The PDK used here is IHP SG13G2 with a modified .lib file: the timing, capacitance and power values were changed, while the .lef, .gds and wire RC files are unchanged. All results below are for the modified .lib, and differ from what the original PDK gives.

$ cat config.mk
export PLATFORM = ihp-sg13g2
export DESIGN_NAME = id_ex_pipe_reg
export DESIGN_NICKNAME = d
export VERILOG_FILES = /design/src/rtl/id_ex_pipe_reg.sv
export SDC_FILE = /design/constraint.sdc
export NUM_CORES = 2
export LEC_CHECK = 0
export BUFFER_PORTS_ARGS = -buffer_cell sg13g2_buf_2
export CAP_MARGIN = 15
export CORE_AREA = 22 22 443 446
export DETAILED_ROUTE_END_ITERATION = 7
export DIE_AREA = 0 0 465 468
export GPL_TIMING_DRIVEN = 0
export LIB_FILES = /design/modified/sg13g2_stdcell_typ_1p20V_25C.lib
export PLACE_DENSITY = 0.66
export SYNTH_ARGS = -nofsm -noshare
export SYNTH_HDL_FRONTEND = slang
export SYNTH_SLANG_ARGS = --single-unit
$ cat constraint.sdc
create_clock -name CLK -period 1 [get_ports CLK]
set_clock_uncertainty 0.1 [all_clocks]
set_input_delay 0 -clock CLK [delete_from_list [all_inputs] [get_ports CLK]]
set_output_delay 0 -clock CLK [all_outputs]
set_load 0.01 [all_outputs]
$ cat src/rtl/id_ex_pipe_reg.sv
// ID-to-EX pipeline register: LANES-wide beats, 2-entry skid, flush, preserved copy.
// Optional ID_EX_PERF_CNT_EN adds stall/bubble counters.
module id_ex_pipe_reg #(
  parameter int LANES     = 2,
  parameter int PAYLOAD_W = 96,
  parameter int PC_W      = 32,
  parameter int INSTR_W   = 32
) (
  input  logic                       CLK,
  input  logic                       RST,
  input  logic                       in_valid,
  input  logic [LANES-1:0]           in_lane_valid,
  input  logic [LANES*PAYLOAD_W-1:0] in_payload,
  input  logic [LANES*PC_W-1:0]      in_pc,
  input  logic [LANES*INSTR_W-1:0]   in_instr,
  input  logic [LANES-1:0]           in_order,
  output logic                       in_ready,
  input  logic                       flush,
  output logic                       out_valid,
  output logic [LANES-1:0]           out_lane_valid,
  output logic [LANES*PAYLOAD_W-1:0] out_payload,
  output logic [LANES*PC_W-1:0]      out_pc,
  output logic [LANES-1:0]           out_order,
  input  logic                       out_ready,
  output logic [LANES*PC_W-1:0]      pres_pc,
  output logic [LANES*INSTR_W-1:0]   pres_instr,
  output logic [LANES-1:0]           pres_order,
  output logic [1:0]                 occupancy
`ifdef ID_EX_PERF_CNT_EN
  ,
  output logic [31:0]                perf_stall_cnt,
  output logic [31:0]                perf_bubble_cnt
`endif
);

  typedef enum logic [1:0] {
    EMPTY = 2'd0,
    HALF  = 2'd1,
    FULL  = 2'd2
  } state_t;

  state_t state_q, state_d;

  logic [LANES-1:0]           h_lv, s_lv;
  logic [LANES*PAYLOAD_W-1:0] h_pay, s_pay;
  logic [LANES*PC_W-1:0]      h_pc, s_pc;
  logic [LANES*INSTR_W-1:0]   h_instr, s_instr;
  logic [LANES-1:0]           h_ord, s_ord;

  logic accept, drain;
  logic ld_hin, ld_hsk, ld_sk;

  assign accept = in_valid & in_ready & (|in_lane_valid);
  assign drain  = out_valid & out_ready;

  assign out_valid      = (state_q != EMPTY);
  assign out_lane_valid = h_lv;
  assign out_payload    = h_pay;
  assign out_pc         = h_pc;
  assign out_order      = h_ord;
  assign occupancy      = state_q;

  always_comb begin
    state_d = state_q;
    ld_hin  = 1'b0;
    ld_hsk  = 1'b0;
    ld_sk   = 1'b0;
    unique case (state_q)
      EMPTY: begin
        if (accept) begin
          state_d = HALF;
          ld_hin  = 1'b1;
        end
      end
      HALF: begin
        if (accept && drain) begin
          ld_hin = 1'b1;
        end else if (accept) begin
          state_d = FULL;
          ld_sk   = 1'b1;
        end else if (drain) begin
          state_d = EMPTY;
        end
      end
      FULL: begin
        if (drain) begin
          state_d = HALF;
          ld_hsk  = 1'b1;
        end
      end
      default: state_d = EMPTY;
    endcase
    // Flush drops every held beat and any beat offered this cycle
    if (flush) begin
      state_d = EMPTY;
      ld_hin  = 1'b0;
      ld_hsk  = 1'b0;
      ld_sk   = 1'b0;
    end
  end

  always_ff @(posedge CLK) begin
    if (RST) begin
      state_q    <= EMPTY;
      in_ready   <= 1'b1;
      h_lv       <= '0;
      h_pay      <= '0;
      h_pc       <= '0;
      h_instr    <= '0;
      h_ord      <= '0;
      s_lv       <= '0;
      s_pay      <= '0;
      s_pc       <= '0;
      s_instr    <= '0;
      s_ord      <= '0;
      pres_pc    <= '0;
      pres_instr <= '0;
      pres_order <= '0;
    end else begin
      state_q  <= state_d;
      in_ready <= (state_d != FULL);
      if (ld_hin) begin
        h_lv    <= in_lane_valid;
        h_pay   <= in_payload;
        h_pc    <= in_pc;
        h_instr <= in_instr;
        h_ord   <= in_order;
      end else if (ld_hsk) begin
        h_lv    <= s_lv;
        h_pay   <= s_pay;
        h_pc    <= s_pc;
        h_instr <= s_instr;
        h_ord   <= s_ord;
      end
      if (ld_sk) begin
        s_lv    <= in_lane_valid;
        s_pay   <= in_payload;
        s_pc    <= in_pc;
        s_instr <= in_instr;
        s_ord   <= in_order;
      end
      // A drain is delivered even when flushed in the same cycle
      if (drain) begin
        for (int i = 0; i < LANES; i++) begin
          if (h_lv[i]) begin
            pres_pc[i*PC_W +: PC_W]          <= h_pc[i*PC_W +: PC_W];
            pres_instr[i*INSTR_W +: INSTR_W] <= h_instr[i*INSTR_W +: INSTR_W];
            pres_order[i]                    <= h_ord[i];
          end
        end
      end
    end
  end

`ifdef ID_EX_PERF_CNT_EN
  always_ff @(posedge CLK) begin
    if (RST) begin
      perf_stall_cnt  <= '0;
      perf_bubble_cnt <= '0;
    end else begin
      if (out_valid && !out_ready && perf_stall_cnt != 32'hFFFF_FFFF)
        perf_stall_cnt <= perf_stall_cnt + 32'd1;
      if (!out_valid && perf_bubble_cnt != 32'hFFFF_FFFF)
        perf_bubble_cnt <= perf_bubble_cnt + 32'd1;
    end
  end
`endif

endmodule
$ cat ihp-sg13g2_excerpts/config.mk
# Some lines of ihp-sg13g2/config.mk
# The design's config.mk overrides what is set with ?=.
export DONT_USE_CELLS += \
sg13g2_lgcp_1 \
sg13g2_sighold \
sg13g2_slgcp_1 \
sg13g2_dfrbp_2
export MIN_ROUTING_LAYER    ?= Metal2
export MAX_ROUTING_LAYER    ?= Metal5
$ cat ihp-sg13g2_excerpts/tech.lef
# Some lines of ihp-sg13g2/lef/sg13g2_tech.lef
LAYER Metal1
  TYPE ROUTING ;
  DIRECTION HORIZONTAL ;
  PITCH 0.42 ;
  WIDTH 0.16 ;
END Metal1
LAYER Metal2
  TYPE ROUTING ;
  DIRECTION VERTICAL ;
  PITCH 0.48 ;
  WIDTH 0.20 ;
END Metal2
LAYER Metal3
  TYPE ROUTING ;
  DIRECTION HORIZONTAL ;
  PITCH 0.42 ;
  WIDTH 0.20 ;
END Metal3
LAYER Metal4
  TYPE ROUTING ;
  DIRECTION VERTICAL ;
  PITCH 0.48 ;
  WIDTH 0.20 ;
END Metal4
LAYER Metal5
  TYPE ROUTING ;
  DIRECTION HORIZONTAL ;
  PITCH 0.42 ;
  WIDTH 0.20 ;
END Metal5
# Some lines of ihp-sg13g2/lef/sg13g2_stdcell.lef
SITE CoreSite
  CLASS CORE ;
  SIZE 0.48 BY 3.78 ;
END CoreSite
$ cat ihp-sg13g2_excerpts/setRC.tcl
# Some lines of ihp-sg13g2/setRC.tcl
# Resistance in kohm and capacitance in pF, per um of wire. Final timing uses extracted values instead.
set_layer_rc -layer Metal2 -resistance 2.53519E-03 -capacitance 1.69121E-04
set_layer_rc -layer Metal3 -resistance 1.54329E-03 -capacitance 1.82832E-04
set_layer_rc -layer Metal4 -resistance 6.31424E-04 -capacitance 1.66454E-04
set_layer_rc -layer Metal5 -resistance 6.84051E-04 -capacitance 8.57431E-05
set_wire_rc -signal -resistance 2.07259E-03 -capacitance 1.73072E-04
set_wire_rc -clock -resistance 2.48603E-03 -capacitance 1.44812E-04
$ cat ihp-sg13g2_excerpts/modified/cells.lib
/* modified .lib (not the original values) */
/* An excerpt, not the whole library; the values are the modified ones that the flow read. Cells:
   for some kinds of gate, the type with the most instances after synthesis. It also covers part of
   the worst setup path after layout. Some of that path's arcs have their delay table, with only the
   index points near the path's slews and loads. Where several tables fit an arc's edges, the
   slowest sets its delay; tables that set no delay on this path are left out. The other tables are
   samples, cut to their first index points. Other cells, attributes and tables are omitted. */
/* /design/modified/sg13g2_stdcell_typ_1p20V_25C.lib (modified) */
library (sg13g2_stdcell_typ_1p20V_25C) {
  delay_model : table_lookup;
  capacitive_load_unit (1,pf);
  leakage_power_unit : "1pW";
  time_unit : "1ns";
  voltage_unit : "1V";
  nom_voltage : 1.2;
  power_lut_template (POWER_7x7ds1) {
    variable_1 : input_transition_time;
    variable_2 : total_output_net_capacitance;
  }
  lu_table_template (TIMING_DELAY_7x7ds1) {
    variable_1 : input_net_transition;
    variable_2 : total_output_net_capacitance;
  }
  power_lut_template (passive_POWER_7x1ds1) {
    variable_1 : input_transition_time;
  }
  cell (sg13g2_a21oi_1) {
    area : 9.072;
    cell_leakage_power : 124.78;
    pin (Y) {
      direction : "output";
      function : "!((A1*A2)+B1)";
    }
    pin (A1) {
      direction : "input";
      capacitance : 0.0030742;
      rise_capacitance : 0.00304564;
      fall_capacitance : 0.00310276;
    }
    pin (A2) {
      direction : "input";
      capacitance : 0.00311048;
      rise_capacitance : 0.00315774;
      fall_capacitance : 0.00306322;
    }
    pin (B1) {
      direction : "input";
      capacitance : 0.00293586;
      rise_capacitance : 0.00300778;
      fall_capacitance : 0.00286395;
    }
  }
  cell (sg13g2_a221oi_1) {
    area : 14.5152;
    pin (Y) {
      direction : "output";
      function : "!((A1*A2)+(B1*B2)+C1)";
      timing () {
        related_pin : "B1";
        timing_sense : negative_unate;
        timing_type : combinational;
        when : "(A1 * !A2 * B2 * !C1)";
        cell_rise (TIMING_DELAY_7x7ds1) {
          index_1 ("0.0186, 0.0966");
          index_2 ("0.001, 0.0234, 0.039");
          values ( \
            "0.0725311, 0.225136, 0.329678", \
            "0.0927998, 0.247722, 0.352718" \
          );
        }
      }
    }
    pin (A1) {
      direction : "input";
      capacitance : 0.00302588;
      rise_capacitance : 0.00300008;
      fall_capacitance : 0.00305169;
    }
    pin (A2) {
      direction : "input";
      capacitance : 0.00306252;
      rise_capacitance : 0.00311178;
      fall_capacitance : 0.00301327;
    }
    pin (B1) {
      direction : "input";
      capacitance : 0.00298302;
      rise_capacitance : 0.00297453;
      fall_capacitance : 0.00299151;
    }
    pin (B2) {
      direction : "input";
      capacitance : 0.003081;
      rise_capacitance : 0.00314695;
      fall_capacitance : 0.00301506;
    }
    pin (C1) {
      direction : "input";
      capacitance : 0.00291302;
      rise_capacitance : 0.00299204;
      fall_capacitance : 0.002834;
    }
  }
  cell (sg13g2_and3_1) {
    area : 12.7008;
    cell_leakage_power : 126.129;
    pin (X) {
      direction : "output";
      function : "(A*B*C)";
      timing () {
        related_pin : "A";
        timing_sense : positive_unate;
        timing_type : combinational;
        cell_rise (TIMING_DELAY_7x7ds1) {
          index_1 ("0.0186, 0.0966");
          index_2 ("0.001, 0.0234, 0.039");
          values ( \
            "0.0665263, 0.122476, 0.155009", \
            "0.090058, 0.146385, 0.179131" \
          );
        }
      }
    }
    pin (A) {
      direction : "input";
      capacitance : 0.00266251;
      rise_capacitance : 0.00265503;
      fall_capacitance : 0.00266997;
    }
    pin (B) {
      direction : "input";
      capacitance : 0.00264013;
      rise_capacitance : 0.00268436;
      fall_capacitance : 0.0025959;
    }
    pin (C) {
      direction : "input";
      capacitance : 0.0026486;
      rise_capacitance : 0.00270544;
      fall_capacitance : 0.00259177;
    }
  }
  cell (sg13g2_buf_1) {
    area : 7.2576;
    cell_leakage_power : 134.587;
    pin (X) {
      direction : "output";
      function : "A";
    }
    pin (A) {
      direction : "input";
      capacitance : 0.00303294;
      rise_capacitance : 0.00307226;
      fall_capacitance : 0.00299363;
    }
  }
  cell (sg13g2_buf_8) {
    area : 23.5872;
    pin (X) {
      direction : "output";
      function : "A";
      timing () {
        related_pin : "A";
        timing_sense : positive_unate;
        timing_type : combinational;
        cell_fall (TIMING_DELAY_7x7ds1) {
          index_1 ("0.0186, 0.0966");
          index_2 ("0.001, 0.1872, 0.312");
          values ( \
            "0.0485414, 0.0990097, 0.126513", \
            "0.0771525, 0.128552, 0.156101" \
          );
        }
      }
    }
    pin (A) {
      direction : "input";
      capacitance : 0.0114781;
      rise_capacitance : 0.0116699;
      fall_capacitance : 0.0112864;
    }
  }
  cell (sg13g2_dfrbpq_1) {
    area : 48.9888;
    cell_leakage_power : 648.355;
    pin (Q) {
      direction : "output";
      function : "IQ";
      timing () {
        related_pin : "CLK";
        timing_sense : non_unate;
        timing_type : rising_edge;
        cell_fall (TIMING_DELAY_7x7ds1) {
          index_1 ("0.0186, 0.0966");
          index_2 ("0.001, 0.0234");
          values ( \
            "0.155828, 0.211209", \
            "0.193813, 0.249322" \
          );
        }
      }
    }
    pin (CLK) {
      direction : "input";
      capacitance : 0.00426531;
      rise_capacitance : 0.0045728;
      fall_capacitance : 0.00390656;
      internal_power () {
        rise_power (passive_POWER_7x1ds1) {
          index_1 ("0.0186, 0.0966");
          values ( \
            "0.00938978, 0.00906142" \
          );
        }
      }
    }
    pin (D) {
      direction : "input";
      capacitance : 0.00218621;
      rise_capacitance : 0.00217068;
      fall_capacitance : 0.00220177;
    }
    pin (RESET_B) {
      direction : "input";
      capacitance : 0.00783346;
      rise_capacitance : 0.00784875;
      fall_capacitance : 0.00782071;
    }
    ff (IQ,IQN) {
      clear : "RESET_B'";
      clocked_on : "CLK";
      next_state : "D";
    }
  }
  cell (sg13g2_inv_1) {
    area : 5.4432;
    cell_leakage_power : 86.3144;
    pin (Y) {
      direction : "output";
      function : "!(A)";
      timing () {
        related_pin : "A";
        timing_sense : negative_unate;
        timing_type : combinational;
        cell_rise (TIMING_DELAY_7x7ds1) {
          index_1 ("0.0186, 0.0966");
          index_2 ("0.001, 0.0234");
          values ( \
            "0.0115162, 0.0475423", \
            "0.0223067, 0.0713322" \
          );
        }
      }
    }
    pin (A) {
      direction : "input";
      capacitance : 0.00344094;
      rise_capacitance : 0.00350304;
      fall_capacitance : 0.00337885;
    }
  }
  cell (sg13g2_mux2_1) {
    area : 18.144;
    cell_leakage_power : 280.826;
    pin (X) {
      direction : "output";
      function : "(!S*A0)+(S*A1)";
      timing () {
        related_pin : "A0";
        timing_sense : positive_unate;
        timing_type : combinational;
        cell_rise (TIMING_DELAY_7x7ds1) {
          index_1 ("0.0186, 0.0966, 0.174");
          index_2 ("0.001, 0.0234");
          values ( \
            "0.0412141, 0.0780547", \
            "0.0597405, 0.0967547", \
            "0.0723476, 0.109828" \
          );
        }
      }
      internal_power () {
        related_pin : "S";
        rise_power (POWER_7x7ds1) {
          index_1 ("0.0186, 0.0966, 0.174");
          index_2 ("0.001, 0.0234");
          values ( \
            "0.00916754, 0.00955194", \
            "0.00907528, 0.0094402", \
            "0.00904377, 0.00933718" \
          );
        }
      }
    }
    pin (A0) {
      direction : "input";
      capacitance : 0.00300299;
      rise_capacitance : 0.00304885;
      fall_capacitance : 0.00295713;
    }
    pin (A1) {
      direction : "input";
      capacitance : 0.00311538;
      rise_capacitance : 0.00316105;
      fall_capacitance : 0.00306971;
    }
    pin (S) {
      direction : "input";
      capacitance : 0.00545433;
      rise_capacitance : 0.00550432;
      fall_capacitance : 0.00540435;
    }
  }
  cell (sg13g2_nand2_1) {
    area : 7.2576;
    cell_leakage_power : 84.4954;
    pin (Y) {
      direction : "output";
      function : "!(A*B)";
      internal_power () {
        related_pin : "B";
        rise_power (POWER_7x7ds1) {
          index_1 ("0.0186, 0.0966");
          index_2 ("0.001, 0.0234");
          values ( \
            "0.00255114, 0.0027441", \
            "0.00235163, 0.00256606" \
          );
        }
      }
    }
    pin (A) {
      direction : "input";
      capacitance : 0.00441547;
      rise_capacitance : 0.00447929;
      fall_capacitance : 0.00435166;
    }
    pin (B) {
      direction : "input";
      capacitance : 0.00455652;
      rise_capacitance : 0.00473693;
      fall_capacitance : 0.00437611;
    }
  }
  cell (sg13g2_nand4_1) {
    area : 10.8864;
    pin (Y) {
      direction : "output";
      function : "!(A*B*C*D)";
      timing () {
        related_pin : "A";
        timing_sense : negative_unate;
        timing_type : combinational;
        cell_fall (TIMING_DELAY_7x7ds1) {
          index_1 ("0.0186, 0.0966");
          index_2 ("0.001, 0.0234, 0.039");
          values ( \
            "0.0542851, 0.2244, 0.340779", \
            "0.0791196, 0.256026, 0.372842" \
          );
        }
      }
    }
    pin (A) {
      direction : "input";
      capacitance : 0.00439268;
      rise_capacitance : 0.00444078;
      fall_capacitance : 0.00434456;
    }
    pin (B) {
      direction : "input";
      capacitance : 0.00460582;
      rise_capacitance : 0.00475368;
      fall_capacitance : 0.00445795;
    }
    pin (C) {
      direction : "input";
      capacitance : 0.00463448;
      rise_capacitance : 0.00480178;
      fall_capacitance : 0.00446717;
    }
    pin (D) {
      direction : "input";
      capacitance : 0.00458899;
      rise_capacitance : 0.00477554;
      fall_capacitance : 0.00440245;
    }
  }
  cell (sg13g2_nor2_1) {
    area : 7.2576;
    cell_leakage_power : 75.4604;
    pin (Y) {
      direction : "output";
      function : "!(A+B)";
    }
    pin (A) {
      direction : "input";
      capacitance : 0.00346638;
      rise_capacitance : 0.00343389;
      fall_capacitance : 0.00349887;
    }
    pin (B) {
      direction : "input";
      capacitance : 0.00332773;
      rise_capacitance : 0.00341176;
      fall_capacitance : 0.00324369;
    }
  }
  cell (sg13g2_nor2_2) {
    area : 10.8864;
    pin (Y) {
      direction : "output";
      function : "!(A+B)";
      timing () {
        related_pin : "A";
        timing_sense : negative_unate;
        timing_type : combinational;
        cell_rise (TIMING_DELAY_7x7ds1) {
          index_1 ("0.0186, 0.0966");
          index_2 ("0.001, 0.0234");
          values ( \
            "0.036637, 0.0987688", \
            "0.0583371, 0.127315" \
          );
        }
      }
    }
    pin (A) {
      direction : "input";
      capacitance : 0.00661578;
      rise_capacitance : 0.00656366;
      fall_capacitance : 0.00666791;
    }
    pin (B) {
      direction : "input";
      capacitance : 0.00638892;
      rise_capacitance : 0.00655628;
      fall_capacitance : 0.00622156;
    }
  }
  cell (sg13g2_o21ai_1) {
    area : 9.072;
    cell_leakage_power : 144.37;
    pin (Y) {
      direction : "output";
      function : "!((A1+A2)*B1)";
      timing () {
        related_pin : "A1";
        timing_sense : negative_unate;
        timing_type : combinational;
        cell_rise (TIMING_DELAY_7x7ds1) {
          index_1 ("0.0186, 0.0966");
          index_2 ("0.001, 0.0234, 0.039");
          values ( \
            "0.0347576, 0.116286, 0.172112", \
            "0.0495811, 0.133137, 0.189109" \
          );
        }
      }
    }
    pin (A1) {
      direction : "input";
      capacitance : 0.00370871;
      rise_capacitance : 0.0038106;
      fall_capacitance : 0.00360681;
    }
    pin (A2) {
      direction : "input";
      capacitance : 0.00367466;
      rise_capacitance : 0.00388029;
      fall_capacitance : 0.00346903;
    }
    pin (B1) {
      direction : "input";
      capacitance : 0.00353059;
      rise_capacitance : 0.00362958;
      fall_capacitance : 0.0034316;
    }
  }
  cell (sg13g2_or2_1) {
    area : 9.072;
    cell_leakage_power : 127.533;
    pin (X) {
      direction : "output";
      function : "(A+B)";
      timing () {
        related_pin : "A";
        timing_sense : positive_unate;
        timing_type : combinational;
        cell_rise (TIMING_DELAY_7x7ds1) {
          index_1 ("0.0186, 0.0966");
          index_2 ("0.001, 0.0234");
          values ( \
            "0.03382, 0.0734046", \
            "0.0561182, 0.0960168" \
          );
        }
      }
    }
    pin (A) {
      direction : "input";
      capacitance : 0.0033575;
      rise_capacitance : 0.00334465;
      fall_capacitance : 0.00337034;
    }
    pin (B) {
      direction : "input";
      capacitance : 0.00312408;
      rise_capacitance : 0.00319459;
      fall_capacitance : 0.00305357;
    }
  }
  cell (sg13g2_tiehi) {
    area : 7.2576;
    cell_leakage_power : 51.6788;
    pin (L_HI) {
      direction : "output";
      function : "1";
    }
  }
}
The following results are with the modified .lib, not the original.
---- The excerpt's cells in the synthesized netlist ----
cells by type
  cell                           number  total area (µm²)
  nand2_1                        909     6597.2
  dfrbpq_1                       781     38260.3
  inv_1                          645     3510.9
  a21oi_1                        456     4136.8
  nor2_1                         326     2366.0
  mux2_1                         322     5842.4
  a221oi_1                       322     4673.9
  buf_1                          96      696.7
  buf_8                          89      2099.3
  o21ai_1                        5       45.4
  and3_1                         4       50.8
  or2_1                          3       27.2
  nand4_1                        2       21.8
  nor2_2                         1       10.9
  tiehi                          1       7.3
  types not in the excerpt (12)  176     2142.8
  all cells                      4138    70489.4

---- Slew, load and delay along the final worst setup path ----
With extracted wires. A load is pins plus wire; the timer also models wire resistance, so a delay can differ from the table's value at that load.
launch
  kind .................................... flip-flop to flip-flop
  launch clock arrival .................... 0.3104 ns
arc by arc
  cell      arc       edges         wire delay to the input (ns)  input slew (ns)  fanout  output load (pF)  cell delay (ns)
  dfrbpq_1  CLK to Q  rise to fall  0.0000                        0.0217           2       0.0094            0.1781
  buf_4     A to X    fall to fall  0.0001                        0.0380           4       0.0232            0.0670
  nor2_2    A to Y    fall to rise  0.0004                        0.0246           3       0.0135            0.0732
  nand4_1   A to Y    rise to fall  0.0001                        0.0684           1       0.0065            0.1130
  buf_4     A to X    fall to fall  0.0001                        0.1046           2       0.0304            0.0946
  buf_16    A to X    fall to fall  0.0005                        0.0300           5       0.1001            0.0641
  buf_16    A to X    fall to fall  0.0058                        0.0283           2       0.0272            0.0557
  buf_16    A to X    fall to fall  0.0001                        0.0164           6       0.1145            0.0624
  buf_16    A to X    fall to fall  0.0007                        0.0279           3       0.0444            0.0576
  buf_16    A to X    fall to fall  0.0020                        0.0187           8       0.1234            0.0613
  buf_8     A to X    fall to fall  0.0013                        0.0296           1       0.0128            0.0558
  buf_8     A to X    fall to fall  0.0001                        0.0160           1       0.0233            0.0535
  buf_16    A to X    fall to fall  0.0002                        0.0183           2       0.0401            0.0537
  buf_16    A to X    fall to fall  0.0006                        0.0178           8       0.0375            0.0533
  a221oi_1  B1 to Y   fall to rise  0.0004                        0.0174           1       0.0089            0.1261
at the end point
  data arrival time ....................... 1.4925 ns
  required time ........................... 1.0481 ns
  setup slack ............................. -0.4444 ns

The following results are with the modified .lib, not the original.
==> results_dict.tcl <==
set metrics [dict create \
    status "finished, violations left" \
    violations "negative hold slack, max-fanout violations, negative setup slack" \
    setup_viol 774 \
    grt_antenna_before_repair 8 \
    die_area_um2 218000 \
    final_cell_area_um2 112000 \
    slowest_stage "dfrbpq_1" \
    timing.rr.end "out_payload[47]$_SDFFE_PP0P_" \
    tightest_slew_ps 356 \
    fin_util 0.634 \
    pin_count 723 \
    power_frac_comb 0.115 \
    cts_buffers 115 \
    placedCellCount 5968 \
    fin_cells 6908 \
    max_freq_mhz 692 \
    area_growth_pct 58.6 \
    whs_ps -74.7 \
    whs_path_depth 6 \
    rows 111 \
    path_common_cell "buf_16" \
    grt_setup_unrepaired "true" \
    cp_slowest_stage_delay_ps 180 \
    cp_data_arrival_time_ps 1490 \
    seqPwrFrac 0.425 \
    synth_seq_cells 781 \
    clockBufferDepth 3 \
    ir_drop_v 0.0261 \
    swShare 0.194 \
    ys_seq_area_frac 0.543 \
    core_um2 176000 \
    grt_max_degree 17 \
    yosys_warnings 1 \
    worst_slack_ps -444 \
    die_x_um 465 \
    cp_max_fo 8 \
    clk_pin_slew_ps 20 \
    clkLatencyLatePin_ps 310 \
    crit_family "buffers and inverters" \
    slew_viol_final 0 \
    post-route-period-util 1.44 \
    vias 38000 \
    dp_slack_ps -1560 \
    gr-total-overflow 0 \
    final_common_cell "buf_2" \
    startpoint "occupancy[1]$_SDFF_PP0_" \
    taps 0 \
    drv_fanout 1 \
    finalHoldViolCount 1 \
    p_int_mw 71.0 \
    synthCells 4138 \
    reg2reg_from "occupancy[1]$_SDFF_PP0_" \
    power_density_nw_per_um2 788 \
    path_cells "buf_4, nor2_2, nand4_1, buf_4, buf_16, buf_16, buf_16, buf_16, buf_16, buf_8, buf_8, buf_16, buf_16, a221oi_1" \
    totalNegativeSetupSlack_ps -236610 \
    worst_setup_path_start_kind "flip-flop" \
    drt-total-wl_um 218000 \
    drive_above_1_share 0.223 \
    pwr-share-clk 0.460 \
    routedWlPerCell_um 31.6 \
    clock-root-buffer "buf_16" \
    final_nets 7224 \
    start_util 0.400 \
    end_kind "flip-flop" \
    drtIter0Drc 2197 \
    grt_use_total 0.123 \
    maxSlewHeadroom 0.858 \
    viasPerCell 5.50 \
    first_global_vias 37800 \
    p_switching_mw 17.1 \
    power.total_mw 88.1 \
    crit_required_ps 1050 \
    numClockSinks 781 \
    cts_tree "done" \
    regToRegSetupSlack_ps -440 \
    grt_first_pass_wirelength_um 305000 \
    port_buffers 721 \
    hold_start "out_ready" \
    detail-route-antenna-nets 0 \
    hold_end "occupancy[0]$_SDFF_PP0_" \
    mostFrequentLayoutCells "815 x buf_2, 814 x nand2_1, 781 x tiehi" \
    synth_area_per_cell_um2 17.0 \
    ff2ff_path_depth 14 \
    crit_type "reg -> reg" \
    min_period_ps 1440 \
    syn_area_um2 70500 \
    antenna_cells 0 \
    die_h_um 468 \
    crit_buf_inv 11 \
    placed_area_um2 85500 \
    hold_path_class "in -> reg" \
    drc 0 \
    ys_types 27 \
    cts-htree-levels 4 \
    dp_hpwl_um 162000 \
    leakagePower_nw 5140 \
    max_cap_viol_count 0 \
    gp_congestion 0.576 \
    drt-pass1-iter-count 6 \
]
## cell families (layout without fill, tap and decap cells)
kind of cell,Yosys count,count (layout),synth area share
other,1,781,0.000103
buffers and inverters,986,2976,0.117
muxes,322,322,0.0829
DFF,781,781,0.543
AOI/OAI and AO/OA,784,784,0.126
and+or+nand+nor,1264,1264,0.131
## cell usage after synthesis, drive strengths merged
library cell	instances	area, um2
a21o	1	12.7
a21oi	456	4140
a221oi	322	4670
and2	2	18.1
and3	4	50.8
and4	1	14.5
buf	341	4740
dfrbpq	781	38300
inv	645	3510
mux2	322	5840
nand2	909	6600
nand2b	3	27.2
nand3	5	45.4
nand4	2	21.8
nor2	327	2380
nor2b	3	30.8
nor3	4	36.3
o21ai	5	45.4
or2	3	27.2
or3	1	12.7
tiehi	1	7.26
## power by group through the flow
stage          sequential [mW]  combinational [mW]  clock, mW
6_report                  37.4                10.1       40.5
2_1_floorplan             37.6                2.95          0
3_3_place_gp              37.6                5.27          0
5_1_grt                   37.5                10.7       41.7
4_1_cts                   37.4                9.13       40.6
3_5_place_dp              37.6                5.66          0
## state kept, by name (all words and copies together), names as in the netlist
| signal | cells |
|---|---|
| out_payload | 192 |
| in_ready | 1 |
| pres_order | 2 |
| s_lv | 2 |
| out_order | 2 |
| s_pc | 64 |
| pres_instr | 64 |
| pres_pc | 64 |
| out_lane_valid | 2 |
| occupancy | 2 |
| s_ord | 2 |
| out_pc | 64 |
| s_pay | 192 |
| s_instr | 64 |
| h_instr | 64 |
## layer usage
metal / track usage / wire length (um) / part of all wire
Metal5: 0 / 200 / 0.00092
Metal4: 0.00904 / 11300 / 0.052
Metal2: 0.305 / 115000 / 0.53
Metal3: 0.190 / 91900 / 0.42
## how the worst max path moves through the flow
stage	to	slack, ps	cells past startpoint
6_report	out_payload[47]$_SDFFE_PP0P_	-440	14
3_5_place_dp	out_payload[6]$_SDFFE_PP0P_	-1560	12
4_1_cts	out_pc[53]$_SDFFE_PP0P_	-490	12
5_1_grt	out_payload[47]$_SDFFE_PP0P_	-550	13
2_1_floorplan	h_instr[54]$_SDFFE_PP0P_	-100	8
3_3_place_gp	pres_pc[31]$_SDFFE_PP0P_	-430	9
## worst register-to-register path: stages (launching register included)
cell and delay, ps:
dfrbpq_1 180, buf_4 70, nor2_2 70, nand4_1 110
buf_4 90, buf_16 60, buf_16 60, buf_16 60
buf_16 60, buf_16 60, buf_8 60, buf_8 50
buf_16 50, buf_16 50, a221oi_1 130
## final cells by class
type | instances | area (um2)
plain buffers | 328 | 6880
clock inverters | 1 | 10.9
fillers | 8204 | 64600
clock buffers | 129 | 5850
repair buffers | 1873 | 26900
multi-input cells | 2370 | 24700
flip-flops and latches | 781 | 38300
tie cells | 781 | 5670
inverters | 645 | 3510
## repair_timing
| item | 4_1_cts | 5_1_grt |
|---|---|---|
| setup buffers | 50 | 99 |
| pin swaps | 196 | 206 |
| hold buffers | 669 | 7 |
| gates resized for setup | 516 | 496 |
| hold endpoints to repair | 651 | 13 |
| setup endpoints to repair | 777 | 779 |
Note: power is estimated with default switching activity, not from simulation.
